### src/rtl/param_simple_processor_if.sv
// Handshake/bus bundle for param_simple_processor: instruction request,
// instruction/immediate word, observable bus, completion strobe and flags.
interface param_simple_processor_if #(
  parameter int WIDTH = 9
);
  logic             Run;
  logic [WIDTH-1:0] DIN;
  logic [WIDTH-1:0] Bus;
  logic             Done;
  logic             Zflag;
  logic             Cflag;

  modport master (
    output Run,
    output DIN,
    input  Bus,
    input  Done,
    input  Zflag,
    input  Cflag
  );

  modport slave (
    input  Run,
    input  DIN,
    output Bus,
    output Done,
    output Zflag,
    output Cflag
  );
endinterface

### src/rtl/param_simple_processor.sv
// Small multi-cycle processor: eight general registers, accumulator A,
// result register G and a 9-bit instruction register. Moves complete in
// T1; ALU operations go through T1 (latch X into A), T2 (compute into G and
// update flags) and T3 (write G back to X). Every transfer goes over Bus.
module param_simple_processor #(
  parameter int WIDTH = 9
) (
  input  logic                   Clock,
  input  logic                   Resetn,
  param_simple_processor_if.slave io
);

  typedef enum logic [1:0] {T0, T1, T2, T3} state_t;

  typedef enum logic [2:0] {
    OP_MV   = 3'b000,
    OP_MVI  = 3'b001,
    OP_ADD  = 3'b010,
    OP_SUB  = 3'b011,
    OP_AND  = 3'b100,
    OP_OR   = 3'b101,
    OP_XOR  = 3'b110,
    OP_MVNZ = 3'b111
  } opcode_t;

  state_t           state_q, state_d;
  logic [8:0]       ir_q;
  logic [WIDTH-1:0] regs_q [8];
  logic [WIDTH-1:0] a_q;
  logic [WIDTH-1:0] g_q;
  logic             z_q;
  logic             c_q;

  opcode_t          op;
  logic [2:0]       rx;
  logic [2:0]       ry;

  logic [WIDTH-1:0] busVal;
  logic             doneVal;
  logic             irLoad;
  logic             rxWrite;
  logic             aLoad;
  logic             gLoad;

  logic [WIDTH:0]   sumFull;
  logic [WIDTH-1:0] aluRes;
  logic             aluCarry;
  logic             carryUpd;

  assign op = opcode_t'(ir_q[8:6]);
  assign rx = ir_q[5:3];
  assign ry = ir_q[2:0];

  // State register; reset always returns the sequencer to fetch.
  always_ff @(posedge Clock or negedge Resetn) begin
    if (!Resetn) begin
      state_q <= T0;
    end else begin
      state_q <= state_d;
    end
  end

  // Next-state, bus driver selection and register-enable decode.
  always_comb begin
    state_d = state_q;
    busVal  = '0;
    doneVal = 1'b0;
    irLoad  = 1'b0;
    rxWrite = 1'b0;
    aLoad   = 1'b0;
    gLoad   = 1'b0;
    case (state_q)
      T0: begin
        if (io.Run) begin
          irLoad  = 1'b1;
          state_d = T1;
        end
      end
      T1: begin
        case (op)
          OP_MV: begin
            busVal  = regs_q[ry];
            rxWrite = 1'b1;
            doneVal = 1'b1;
            state_d = T0;
          end
          OP_MVI: begin
            busVal  = io.DIN;
            rxWrite = 1'b1;
            doneVal = 1'b1;
            state_d = T0;
          end
          OP_MVNZ: begin
            busVal  = regs_q[ry];
            rxWrite = (g_q != '0);
            doneVal = 1'b1;
            state_d = T0;
          end
          default: begin
            busVal  = regs_q[rx];
            aLoad   = 1'b1;
            state_d = T2;
          end
        endcase
      end
      T2: begin
        busVal  = regs_q[ry];
        gLoad   = 1'b1;
        state_d = T3;
      end
      T3: begin
        busVal  = g_q;
        rxWrite = 1'b1;
        doneVal = 1'b1;
        state_d = T0;
      end
      default: begin
        state_d = T0;
      end
    endcase
  end

  // ALU: A against the bus (RY in T2); carry only meaningful for add/sub.
  always_comb begin
    sumFull  = {1'b0, a_q} + {1'b0, busVal};
    aluRes   = '0;
    aluCarry = 1'b0;
    carryUpd = 1'b0;
    case (op)
      OP_ADD: begin
        aluRes   = sumFull[WIDTH-1:0];
        aluCarry = sumFull[WIDTH];
        carryUpd = 1'b1;
      end
      OP_SUB: begin
        aluRes   = a_q - busVal;
        aluCarry = (a_q >= busVal);
        carryUpd = 1'b1;
      end
      OP_AND:  aluRes = a_q & busVal;
      OP_OR:   aluRes = a_q | busVal;
      OP_XOR:  aluRes = a_q ^ busVal;
      default: aluRes = '0;
    endcase
  end

  // Datapath registers: IR, register file, A, G and the flags.
  always_ff @(posedge Clock or negedge Resetn) begin
    if (!Resetn) begin
      ir_q <= '0;
      for (int i = 0; i < 8; i++) begin
        regs_q[i] <= '0;
      end
      a_q <= '0;
      g_q <= '0;
      z_q <= 1'b0;
      c_q <= 1'b0;
    end else begin
      if (irLoad) begin
        ir_q <= io.DIN[8:0];
      end
      if (rxWrite) begin
        regs_q[rx] <= busVal;
      end
      if (aLoad) begin
        a_q <= busVal;
      end
      if (gLoad) begin
        g_q <= aluRes;
        z_q <= (aluRes == '0);
        if (carryUpd) begin
          c_q <= aluCarry;
        end
      end
    end
  end

  assign io.Bus   = busVal;
  assign io.Done  = doneVal;
  assign io.Zflag = z_q;
  assign io.Cflag = c_q;

endmodule

### src/flat_wrapper.sv
// flat-port wrapper written by rule: the top's interface ports become plain ports
module param_simple_processor_flat 
#(
  parameter int WIDTH = 9
)
  (Clock, Resetn, io_Run, io_DIN, io_Bus, io_Done, io_Zflag, io_Cflag);
  param_simple_processor_if #(.WIDTH(WIDTH)) io_i ();
  input  logic Clock;
  input  logic Resetn;
  input wire logic [$bits(io_i.Run)-1:0] io_Run;
  input wire logic [$bits(io_i.DIN)-1:0] io_DIN;
  output wire logic [$bits(io_i.Bus)-1:0] io_Bus;
  output wire logic [$bits(io_i.Done)-1:0] io_Done;
  output wire logic [$bits(io_i.Zflag)-1:0] io_Zflag;
  output wire logic [$bits(io_i.Cflag)-1:0] io_Cflag;
  assign io_i.Run = io_Run;
  assign io_i.DIN = io_DIN;
  assign io_Bus = io_i.Bus;
  assign io_Done = io_i.Done;
  assign io_Zflag = io_i.Zflag;
  assign io_Cflag = io_i.Cflag;
  param_simple_processor #(.WIDTH(WIDTH)) u_core (.Clock(Clock), .Resetn(Resetn), .io(io_i));
endmodule
### config.mk
export PLATFORM = ihp-sg13g2
export DESIGN_NAME = param_simple_processor_flat
export DESIGN_NICKNAME = d
export VERILOG_FILES = /design/src/rtl/param_simple_processor_if.sv /design/src/rtl/param_simple_processor.sv /design/src/flat_wrapper.sv
export SDC_FILE = /design/constraint.sdc
export NUM_CORES = 1
export LEC_CHECK = 0
export ABC_AREA = 1
export BUFFER_PORTS_ARGS = -buffer_cell sg13g2_buf_2
export CORE_ASPECT_RATIO = 0.6
export CORE_MARGIN = 22
export CORE_UTILIZATION = 55
export CTS_CLUSTER_DIAMETER = 60
export DETAILED_ROUTE_END_ITERATION = 10
export PLACE_DENSITY = 0.77
export SYNTH_ARGS = -nofsm -noshare
export SYNTH_HDL_FRONTEND = slang
export SYNTH_SLANG_ARGS = --single-unit
### constraint.sdc
create_clock -name Clock -period 2 [get_ports Clock]
set_clock_uncertainty 0.15 [all_clocks]
set_input_delay 0 -clock Clock [delete_from_list [all_inputs] [get_ports Clock]]
set_output_delay 0 -clock Clock [all_outputs]
set_load 0.05 [all_outputs]
==> results of run 1 <==
[state kept, by name, summed over array words and instances (netlist names)]
name	cells
u_core.a_q	9
u_core.io.Cflag	1
u_core.state_q	2
u_core.io.Zflag	1
u_core.g_q	9
u_core.regs_q	72
u_core.ir_q	9
[placed cells by master, fill, tap and decap left out, types with 4 or more instances in the layout]
cell type      count
buf_1            223
nor2_1           120
a21oi_1          114
inv_1            104
dfrbpq_1          96
nand2_1           92
buf_2             69
nand3_1           61
nand2_2           54
o21ai_1           52
a22oi_1           25
nor2_2            25
buf_16            16
nand2b_1          15
buf_8             15
nor2b_2           12
dlygate4sd3_1     11
nor3_1             9
inv_2              8
nor3_2             7
dfrbpq_2           7
a21o_1             6
a21oi_2            6
a221oi_1           6
buf_4              6
and2_1             5
mux2_1             5
nor2b_1            4
[critical path, stage by stage, from the launching register on]
cell	delay [ps]
dfrbpq_2	240
buf_8	100
nand3_1	70
nor2_2	50
nor4_2	190
nand3_1	170
nand2_2	70
nand3_1	120
buf_2	120
nand2_2	50
nand3_1	130
nand3_1	90
nand2_2	70
nand2_2	40
nand2_2	50
nand2_2	40
nand2_2	50
nand2_2	50
buf_1	80
nand3_1	60
nand2_1	50
nor2b_2	40
nor2b_2	60
nand2_2	70
nand2_2	40
nand2_2	40
[cell families after synthesis]
family / Yosys count / share of synthesized area, %
DFF: 103 / 42.6
xor gates and xnor gates: 3 / 0.368
buffers and inverters: 158 / 10.5
muxes: 5 / 0.767
AOI/OAI and AO/OA: 209 / 16.9
and+or+nand+nor: 410 / 28.8
[cells in the mapped netlist (6+ instances only)]
library cell  instances  share of area (%)
nand3_1              61                4.7
nand2_1             112                6.9
a22oi_1              25                2.3
nand2b_1             15                1.1
inv_1                99                4.6
buf_4                11                1.3
o21ai_1              52                4.0
buf_8                 8                1.6
a221oi_1              6               0.74
nand2_2              34                3.1
nor3_1               12               0.92
nor2_2                9               0.83
nor2_1              136                8.3
a21oi_1             119                9.1
nor2b_1              11               0.84
a21o_1                6               0.64
dfrbpq_1            103                 43
buf_2                11               0.84
buf_1                21                1.3
[layout make-up]
class,instances,area [µm²],share of cell area [%]
Inverter,106,615,4.08
Timing Repair Buffer,323,2840,18.9
Multi-Input combinational cell,627,5760,38.2
Clock inverter,9,49.0,0.325
Clock buffer,17,749,4.97
Sequential cell,103,5060,33.6
[path summary, 6_finish.rpt]
path / start / endpoint / slack [ps] / cells past startpoint
worst max-delay path: u_core.ir_q[3] / u_core.g_q[8] / -430 / 25
worst min-delay path: io_Run / u_core.state_q[0] / 120 / 3
worst max register to register: u_core.ir_q[3] / u_core.g_q[8] / -430 / 25
worst min register to register: u_core.io.Zflag / u_core.io.Zflag / 160 / 2
max in group asynchronous: Resetn / u_core.regs_q[50] / 920 / 5
min in group asynchronous: Resetn / u_core.regs_q[25] / 290 / 3
[metal layers]
layer | part of all wire, % | GRT usage (%)
Metal3 | 49 | 19.5
Metal5 | 0.11 | 0
Metal4 | 7.3 | 0.532
Metal2 | 43 | 24.5
[what timing repair did]
| item | 4_1_cts | 5_1_grt |
|---|---|---|
| cloned | 0 | 0 |
| gates resized for setup | 41 | 48 |
| setup endpoints to repair | 9 | 25 |
| hold endpoints to repair | 21 | 0 |
| hold buffers | 11 | 0 |
| setup buffers | 35 | 13 |
| pin swaps | 28 | 34 |
[through the flow]
step / hold slack [ps] / instance area (µm²) / setup TNS [ps] / std cells / worst slack (ps)
final: 119 / 15100 / -2460 / 1185 / -426
after global routing: 123 / 15100 / -4050 / 1185 / -624
after CTS: 98.4 / 14900 / -1620 / 1186 / -274
after detailed placement: 45.9 / 13500 / -2020 / 1114 / -404
after global placement: 55.1 / 13500 / -1580 / 1114 / -355
after floorplan: -53.0 / 11900 / -1540 / 888 / -315
==> key figures, run 1 <==
Route
  • DRC: 0
  • Detail Route Metal4 WL: between 2000 and 2500 µm
  • Pre-antenna DRT Iters: 4
  • Routed WL: 30400 µm
  • Remaining antenna violation count: 0
  • DR vias: slightly above 7000
  • DR iter-0 viols: 512
  • Via density per instance: 6.11
  • Metal2 wire length: ~13000 µm
  • Routed wire per std cell: 25.7 µm
  • Metal3 routed WL: ~15000 µm

STA
  • Worst slew pin tran: ~400 ps
  • Clock period minus final worst setup slack: between 2000 and 2500 ps
  • Max-fanout violation count: 1
  • Slack of the critical path: -426 ps
  • FMAX: just over 0.4 GHz
  • Pins Over Slew Limit: 0
  • Max transition margin: a little over four fifths
  • Final Hold Viols: 0
  • RSZ-0062 raised after global routing: yes
  • # setup viols final: 8
  • Fin crit share: 121%

Cells and area
  • Share of layout cells above drive strength 1: 19.3%
  • ANT cells: 0
  • Fill cells: ~940
  • Area grow syn2layout: 27.3%
  • Layout Utilization: between 70% and 80%
  • Total Nets Final: approximately 1200

Floorplan
  • TAP cells: 0
  • Die footprint: between 30000 and 40000 µm²
  • IO Count: 24
  • Core area: 20700 µm²
  • Rows: 29
  • Die Y: 158 µm
  • Starting Density: a little under three fifths
  • Die width: 233 µm

Clock network
  • Clock Tree Buf Depth: 2
  • Htree depth: 4
  • CTS Root Cell: buf_8
  • CTS tree: built
  • Clock buffer count from CTS: 17
  • Clock Latency Late Sink: roughly 300 ps
  • CTS Sinks: ~100
  • Worst-path clk slew: approximately 30 ps

Logic synthesis
  • Sequential area share after synthesis: 42.6%
  • Synth Register Bits: just over 100
  • Post-synthesis area per instance: approximately 13 µm²
  • Post-synthesis cell area: between 10000 and 15000 µm²
  • Syn_nets: 900
  • Unique masters post-synth: 32
  • Synth warnings: 1
  • Synth Instances: just under 900
  • Main synth FF type: dfrbpq_1

Critical path
  • WP data arrival: 2460 ps
  • Worst Setup Path Type: flop to flop
  • Kind of end point of the critical path: flop
  • Worst path required time: slightly above 2000 ps
  • CP max FO: 5
  • Crit start category: flop

Status
  • Outcome: finished with violations
  • Failing checks: max-fanout violations, negative setup slack

Placed design
  • PortBufs: 23
  • Routability cong.: ~0.52
  • DP HPWL: ~22000 µm

Global route
  • First-pass GRT wire length: between 40000 and 50000 µm
  • Initial antenna violation count: 0
  • All-Layer GR Usage: roughly 11%
  • Largest net degree at the start of global routing: 17
  • Vias in the first global route: around 7200
  • Total gr overflow: 0

Min path
  • Hold crit path type: input pin to flop

Job
  • Max Cap Violations: 0
Power of run 1 is not shown: default switching activity piles up to over one toggle a cycle in this logic, so the estimate is an artifact.
==> inputs of run 2 (changes only) <==
Settings changed: ABC_AREA 1 to 0, CORE_UTILIZATION 55 to 45, PLACE_DENSITY 0.77 to not set.
==> run 2 against run 1 <==
Compared with the run above: the flow still finishes with violations (max-fanout violations, negative setup slack); sequential cell count unchanged; routed wire length increased by 3.4%; clock-buffer cell count did not move; final area rose by 5.8%.
==> key figures, run 2 <==
Critical path
  • Worst Setup Path Type: flop to flop
  • Top cell family by delay on the critical path: compound AO/OA/AOI/OAI gates
  • Critical-path top delay cell: mux4_1
  • WP data arrival: around 2600 ps
  • R2r setup slk: -570 ps
  • R2r endpoint: u_core.io.Zflag
  • Crit start category: flop
  • Critical Path Source: u_core.ir_q[2]
  • CP max FO: 8
  • Worst reg2reg startpoint: u_core.ir_q[2]
  • Worst Path Buf+Inv: 5
  • Crit path cell chain: buf_8 > mux4_1 > inv_2 > a221oi_1 > buf_2 > buf_1 > a221oi_1 > o21ai_1 > o21ai_1 > a221oi_1 > buf_2 > o21ai_1 > nand3_1 > a221oi_1 > nand4_1 > o21ai_1
  • R2R cell count: 16
  • CP max stage delay: approximately 250 ps
  • Kind of end point of the critical path: flop
  • Worst path required time: between 2000 and 2500 ps

Floorplan
  • Die width: around 260 µm
  • IO Count: 24
  • Die footprint: 43600 µm²
  • Die Y: 171 µm
  • Rows: 33
  • Core area: ~26000 µm²
  • Starting Density: a little under half
  • TAP cells: 0

Cells and area
  • Top reg by flops: u_core.regs_q
  • Area grow syn2layout: 32.1%
  • Commonest non-fill, non-tap cell in the layout: buf_1
  • Most frequent cells in the layout: buf_1, o21ai_1, nand2_1
  • Share of layout cells above drive strength 1: 15.0%
  • Max FFs per register: 72
  • ANT cells: 0
  • Fill cells: 1316
  • Total Nets Final: between 1000 and 1500

Logic synthesis
  • Post-synthesis cell area: between 10000 and 15000 µm²
  • Unique masters post-synth: 33
  • Most frequent cell after synthesis: nand2_1
  • Cell taking the most area after synthesis: dfrbpq_1
  • Synth Instances: 741
  • Sequential area share after synthesis: 41.8%
  • Synth warnings: 1
  • Synth Register Bits: slightly above 100
  • Ranking of synthesized cells by area: dfrbpq_1, mux4_1, o21ai_1
  • Main synth FF type: dfrbpq_1
  • Syn_nets: between 700 and 800
  • Synth top area share: between 40% and 50%
  • Commonest cells post-synth: nand2_1, o21ai_1, dfrbpq_1, buf_1, mux2_1
  • Post-synthesis area per instance: 16.3 µm²

Clock network
  • CTS Root Cell: buf_8
  • Clock Tree Buf Depth: 2
  • Clock buffer count from CTS: 17
  • CTS Sinks: 103
  • Clock Latency Late Sink: 310 ps
  • Htree depth: 4
  • Worst-path clk slew: roughly 30 ps
  • CTS tree: built

Min path
  • Hold Path Cell Cnt: 4
  • End of the worst hold path: u_core.ir_q[6]
  • Hold path startpoint: io_DIN[6]
  • Hold crit path type: input pin to flop

Status
  • Outcome: finished with violations
  • Failing checks: max-fanout violations, negative setup slack

STA
  • Max-fanout violation count: 1
  • # setup viols final: 9
  • FMAX: ~0.39 GHz
  • Worst slew pin tran: 276 ps
  • Clock period minus final worst setup slack: 2570 ps
  • Max transition margin: 89.0%
  • RSZ-0062 raised after global routing: yes
  • Final Hold Viols: 0
  • Slack of the critical path: -569 ps
  • Fin crit share: 128%
  • Pins Over Slew Limit: 0
  • Hold Slack: about 110 ps

Placed design
  • Routability cong.: around 0.51
  • PortBufs: 23
  • DP HPWL: 24500 µm

Route
  • DR vias: around 6900
  • Via density per instance: ~6.4
  • Metal3 routed WL: between 15000 and 20000 µm
  • Pre-antenna DRT Iters: 4
  • DRC: 0
  • DR iter-0 viols: 393
  • Detail Route Metal4 WL: around 1300 µm
  • Remaining antenna violation count: 0
  • Routed WL: roughly 31000 µm
  • Metal2 wire length: ~15000 µm
  • Routed wire per std cell: between 20 and 30 µm

Global route
  • First-pass GRT wire length: ~48000 µm
  • All-Layer GR Usage: under 10%
  • Total gr overflow: 0
  • Vias in the first global route: about 7000
  • Metal3 Usage GRT: around 17%
  • Most Crowded Layer GR: Metal2
  • Metal4 Track Usage GR: 0.256%
  • Metal2 usage: ~21%
  • Initial antenna violation count: 0
  • Largest net degree at the start of global routing: 17

Job
  • Max Cap Violations: 0
[run 2: per-layer routing]
| metal | vias to the layer above | part of all wire, % |
|---|---|---|
| Metal2 | 3221 | 46 |
| Metal4 | 4 | 4.0 |
| Metal3 | 259 | 50 |
| Metal5 | - | 0.080 |
| Metal1 | 3419 | - |
[run 2: logic make-up (layout without fill, tap and decap cells)]
logic type / Yosys count / after routing / share of synthesized area (%)
AND/OR/NAND/NOR: 265 / 265 / 18.7
XOR/XNOR: 12 / 12 / 1.44
flip-flops: 103 / 103 / 41.8
multiplexers: 77 / 77 / 16.2
buffers and inverters: 97 / 436 / 6.39
AO/OA/AOI/OAI: 187 / 187 / 15.5
[run 2: worst max-delay path by stage]
stage | to | cells after the start
final | u_core.io.Zflag | 16
after global routing | u_core.io.Zflag | 17
after CTS | u_core.g_q[6] | 13
after detailed placement | u_core.io.Zflag | 14
after global placement | u_core.io.Zflag | 14
after floorplan | u_core.io.Zflag | 15
[run 2: timing repair]
action / in CTS / in global routing
hold endpoints to repair: 12 / 0
hold buffers: 14 / 0
pin swaps: 28 / 32
setup buffers: 20 / 25
endpoints found under the setup margin: 20 / 33
gates resized for setup: 40 / 47
[run 2: through the flow]
step	util, %	instance area (µm²)	cells	TNS [ps]	setup WS [ps]
final	60.5	15900	1080	-3940	-569
after global routing	60.5	15900	1080	-5410	-736
after CTS	59.3	15600	1065	-3130	-483
after detailed placement	54.1	14300	1005	-3420	-538
after global placement	54.1	14300	1005	-3050	-494
after floorplan	-	12100	741	-1380	-330
[run 2: area by class of cell]
| type | count | area, µm² | area share, % |
|---|---|---|---|
| inverter | 29 | 172 | 1.08 |
| clock inverter | 9 | 49.0 | 0.307 |
| multi-input combinational | 541 | 6360 | 39.9 |
| clock buffer | 17 | 749 | 4.70 |
| timing repair buffer | 381 | 3550 | 22.3 |
| sequential | 103 | 5060 | 31.7 |
[run 2: tightest hold or removal path, stage by stage]
cell	delay [ps]
dlygate4sd3_1	360
buf_2	80
nand2_1	40
o21ai_1	40
Power of run 2 is left out for the same reason.
==> inputs of run 3 (changes only) <==
Clock period 2 ns to 2.4 ns, I/O delays scaled along.
==> run 3 against run 2 <==
Compared with the run above: the run still ends with max-fanout violations, negative setup slack unresolved; critical path depth rose by 2; critical path type unchanged; setup slack improved by 490 ps; sequential share of layout area rose by 1.4 points; core utilization fell by 2.5 points; sequential cell count did not move.
==> key figures, run 3 (synthesis gave the netlist of run 2 again) <==
Status
  • Outcome: finished with violations
  • Failing checks: max-fanout violations, negative setup slack

Global route
  • All-Layer GR Usage: 9.54%
  • First-pass GRT wire length: about 48000 µm
  • Vias in the first global route: ~6800
  • Initial antenna violation count: 0
  • Total gr overflow: 0
  • Largest net degree at the start of global routing: 17

STA
  • Total negative slack: -332 ps
  • Slack of the critical path: -84.4 ps
  • Pins Over Slew Limit: 0
  • Worst slew pin tran: between 400 and 500 ps
  • RSZ-0062 raised after global routing: yes
  • Max transition margin: between 80% and 90%
  • FMAX: 0.403 GHz
  • Clock period minus final worst setup slack: 2480 ps
  • Max-fanout violation count: 1
  • Fin crit share: 104%
  • # setup viols final: 6
  • Final Hold Viols: 0

Floorplan
  • Rows: 33
  • TAP cells: 0
  • Starting Density: between 40% and 50%
  • Die width: between 200 and 300 µm
  • IO Count: 24
  • Die Y: 171 µm
  • Die footprint: about 44000 µm²
  • Core area: around 26000 µm²

Clock network
  • Clock Tree Buf Depth: 2
  • Worst-path clk slew: roughly 30 ps
  • Clock buffer count from CTS: 17
  • Clock Latency Late Sink: 300 ps
  • CTS Root Cell: buf_8
  • CTS tree: built
  • Htree depth: 4
  • CTS Sinks: a little over 100

Route
  • Via density per instance: 6.75
  • DR iter-0 viols: roughly 430
  • Remaining antenna violation count: 0
  • DRC: 0
  • Pre-antenna DRT Iters: 5
  • Routed wire per std cell: ~31 µm
  • DR vias: about 7000
  • Routed WL: 31600 µm

Cells and area
  • Most frequent cells in the layout: buf_1, o21ai_1, nand2_1
  • Total Nets Final: about 1000
  • Area grow syn2layout: 26.6%
  • Multi-input logic area: 6360 µm²
  • Top reg by flops: u_core.regs_q
  • Fill cells: ~1400
  • ANT cells: 0
  • Commonest non-fill, non-tap cell in the layout: buf_1
  • Share of layout cells above drive strength 1: 13.5%
  • Register area: 5060 µm²
  • Max FFs per register: about 70

Min path
  • Hold crit path type: input pin to flop

Critical path
  • Worst path required time: approximately 2400 ps
  • Kind of end point of the critical path: flop
  • WP data arrival: 2510 ps
  • Crit start category: flop
  • R2r setup slk: -80 ps
  • CP max FO: 8
  • Worst Setup Path Type: flop to flop

Placed design
  • Routability cong.: ~0.52
  • PortBufs: 23
  • Pre-CTS setup slack: -190 ps
  • DP HPWL: 23800 µm

Job
  • Max Cap Violations: 0
## run 3: cell count changes in the layout (fill, tap and decap cells not counted), moves of 5 or more
cell,delta
buf_4,-5
buf_1,-57
buf_8,-16
nand2_1,+5
nand2_2,-5
## run 3: final timing paths
kind | startpoint | cells after the start | to
setup / recovery | u_core.ir_q[5] | 18 | u_core.io.Zflag
hold / removal | io_Run | 4 | u_core.state_q[0]
setup reg to reg | u_core.ir_q[5] | 18 | u_core.io.Zflag
hold reg to reg | u_core.io.Zflag | 2 | u_core.io.Zflag
max in group asynchronous | Resetn | 5 | u_core.regs_q[62]
min in group asynchronous | Resetn | 2 | u_core.ir_q[2]
## run 3: final cells by class
type / instances / area share [%]
clock buffers: 17 / 4.90
flip-flops and latches: 103 / 33.1
clock inverters: 9 / 0.321
repair buffers: 310 / 19.0
inverters: 29 / 1.07
multi-input cells: 541 / 41.6
## run 3: timing repair
item / CTS / global route
pin swaps: 32 / 38
cloned: 0 / 0
resized for setup: 28 / 24
setup endpoints to repair: 6 / 8
endpoints found under the hold margin: 19 / 0
setup buffers: 24 / 31
hold buffers: 15 / 0
## run 3: worst max-delay path, stage by stage, from the launching register on
cell	delay, ps
dfrbpq_2	190
buf_8	90
buf_16	80
buf_16	80
or2_1	120
o21ai_1	140
a21o_1	150
a221oi_1	70
buf_2	130
buf_8	90
a22oi_1	90
nand3b_1	120
nand2_1	60
o21ai_1	170
buf_1	120
a21o_1	100
and4_1	160
nand4_1	130
o21ai_1	110
## run 3: stage by stage
| step | utilization [%] | cell area, µm² | instances | hold slack [ps] |
|---|---|---|---|---|
| final | 58.0 | 15300 | 1009 | 118 |
| after floorplan | - | 12100 | 741 | -54.4 |
| after detailed placement | 51.4 | 13500 | 914 | 32.4 |
| after CTS | 56.7 | 14900 | 979 | 73.6 |
| after global routing | 58.0 | 15300 | 1009 | 102 |
| after global placement | 51.4 | 13500 | 914 | 30.6 |
## run 3: layer usage
layer   global-route usage [%]  up-vias  wire, µm
Metal3                    17.5      272     16100
Metal5                       0        -        26
Metal1                       -     3277         -
Metal2                    20.7     3259     14100
Metal4                   0.256        6      1490
Power of run 3 is left out for the same reason.
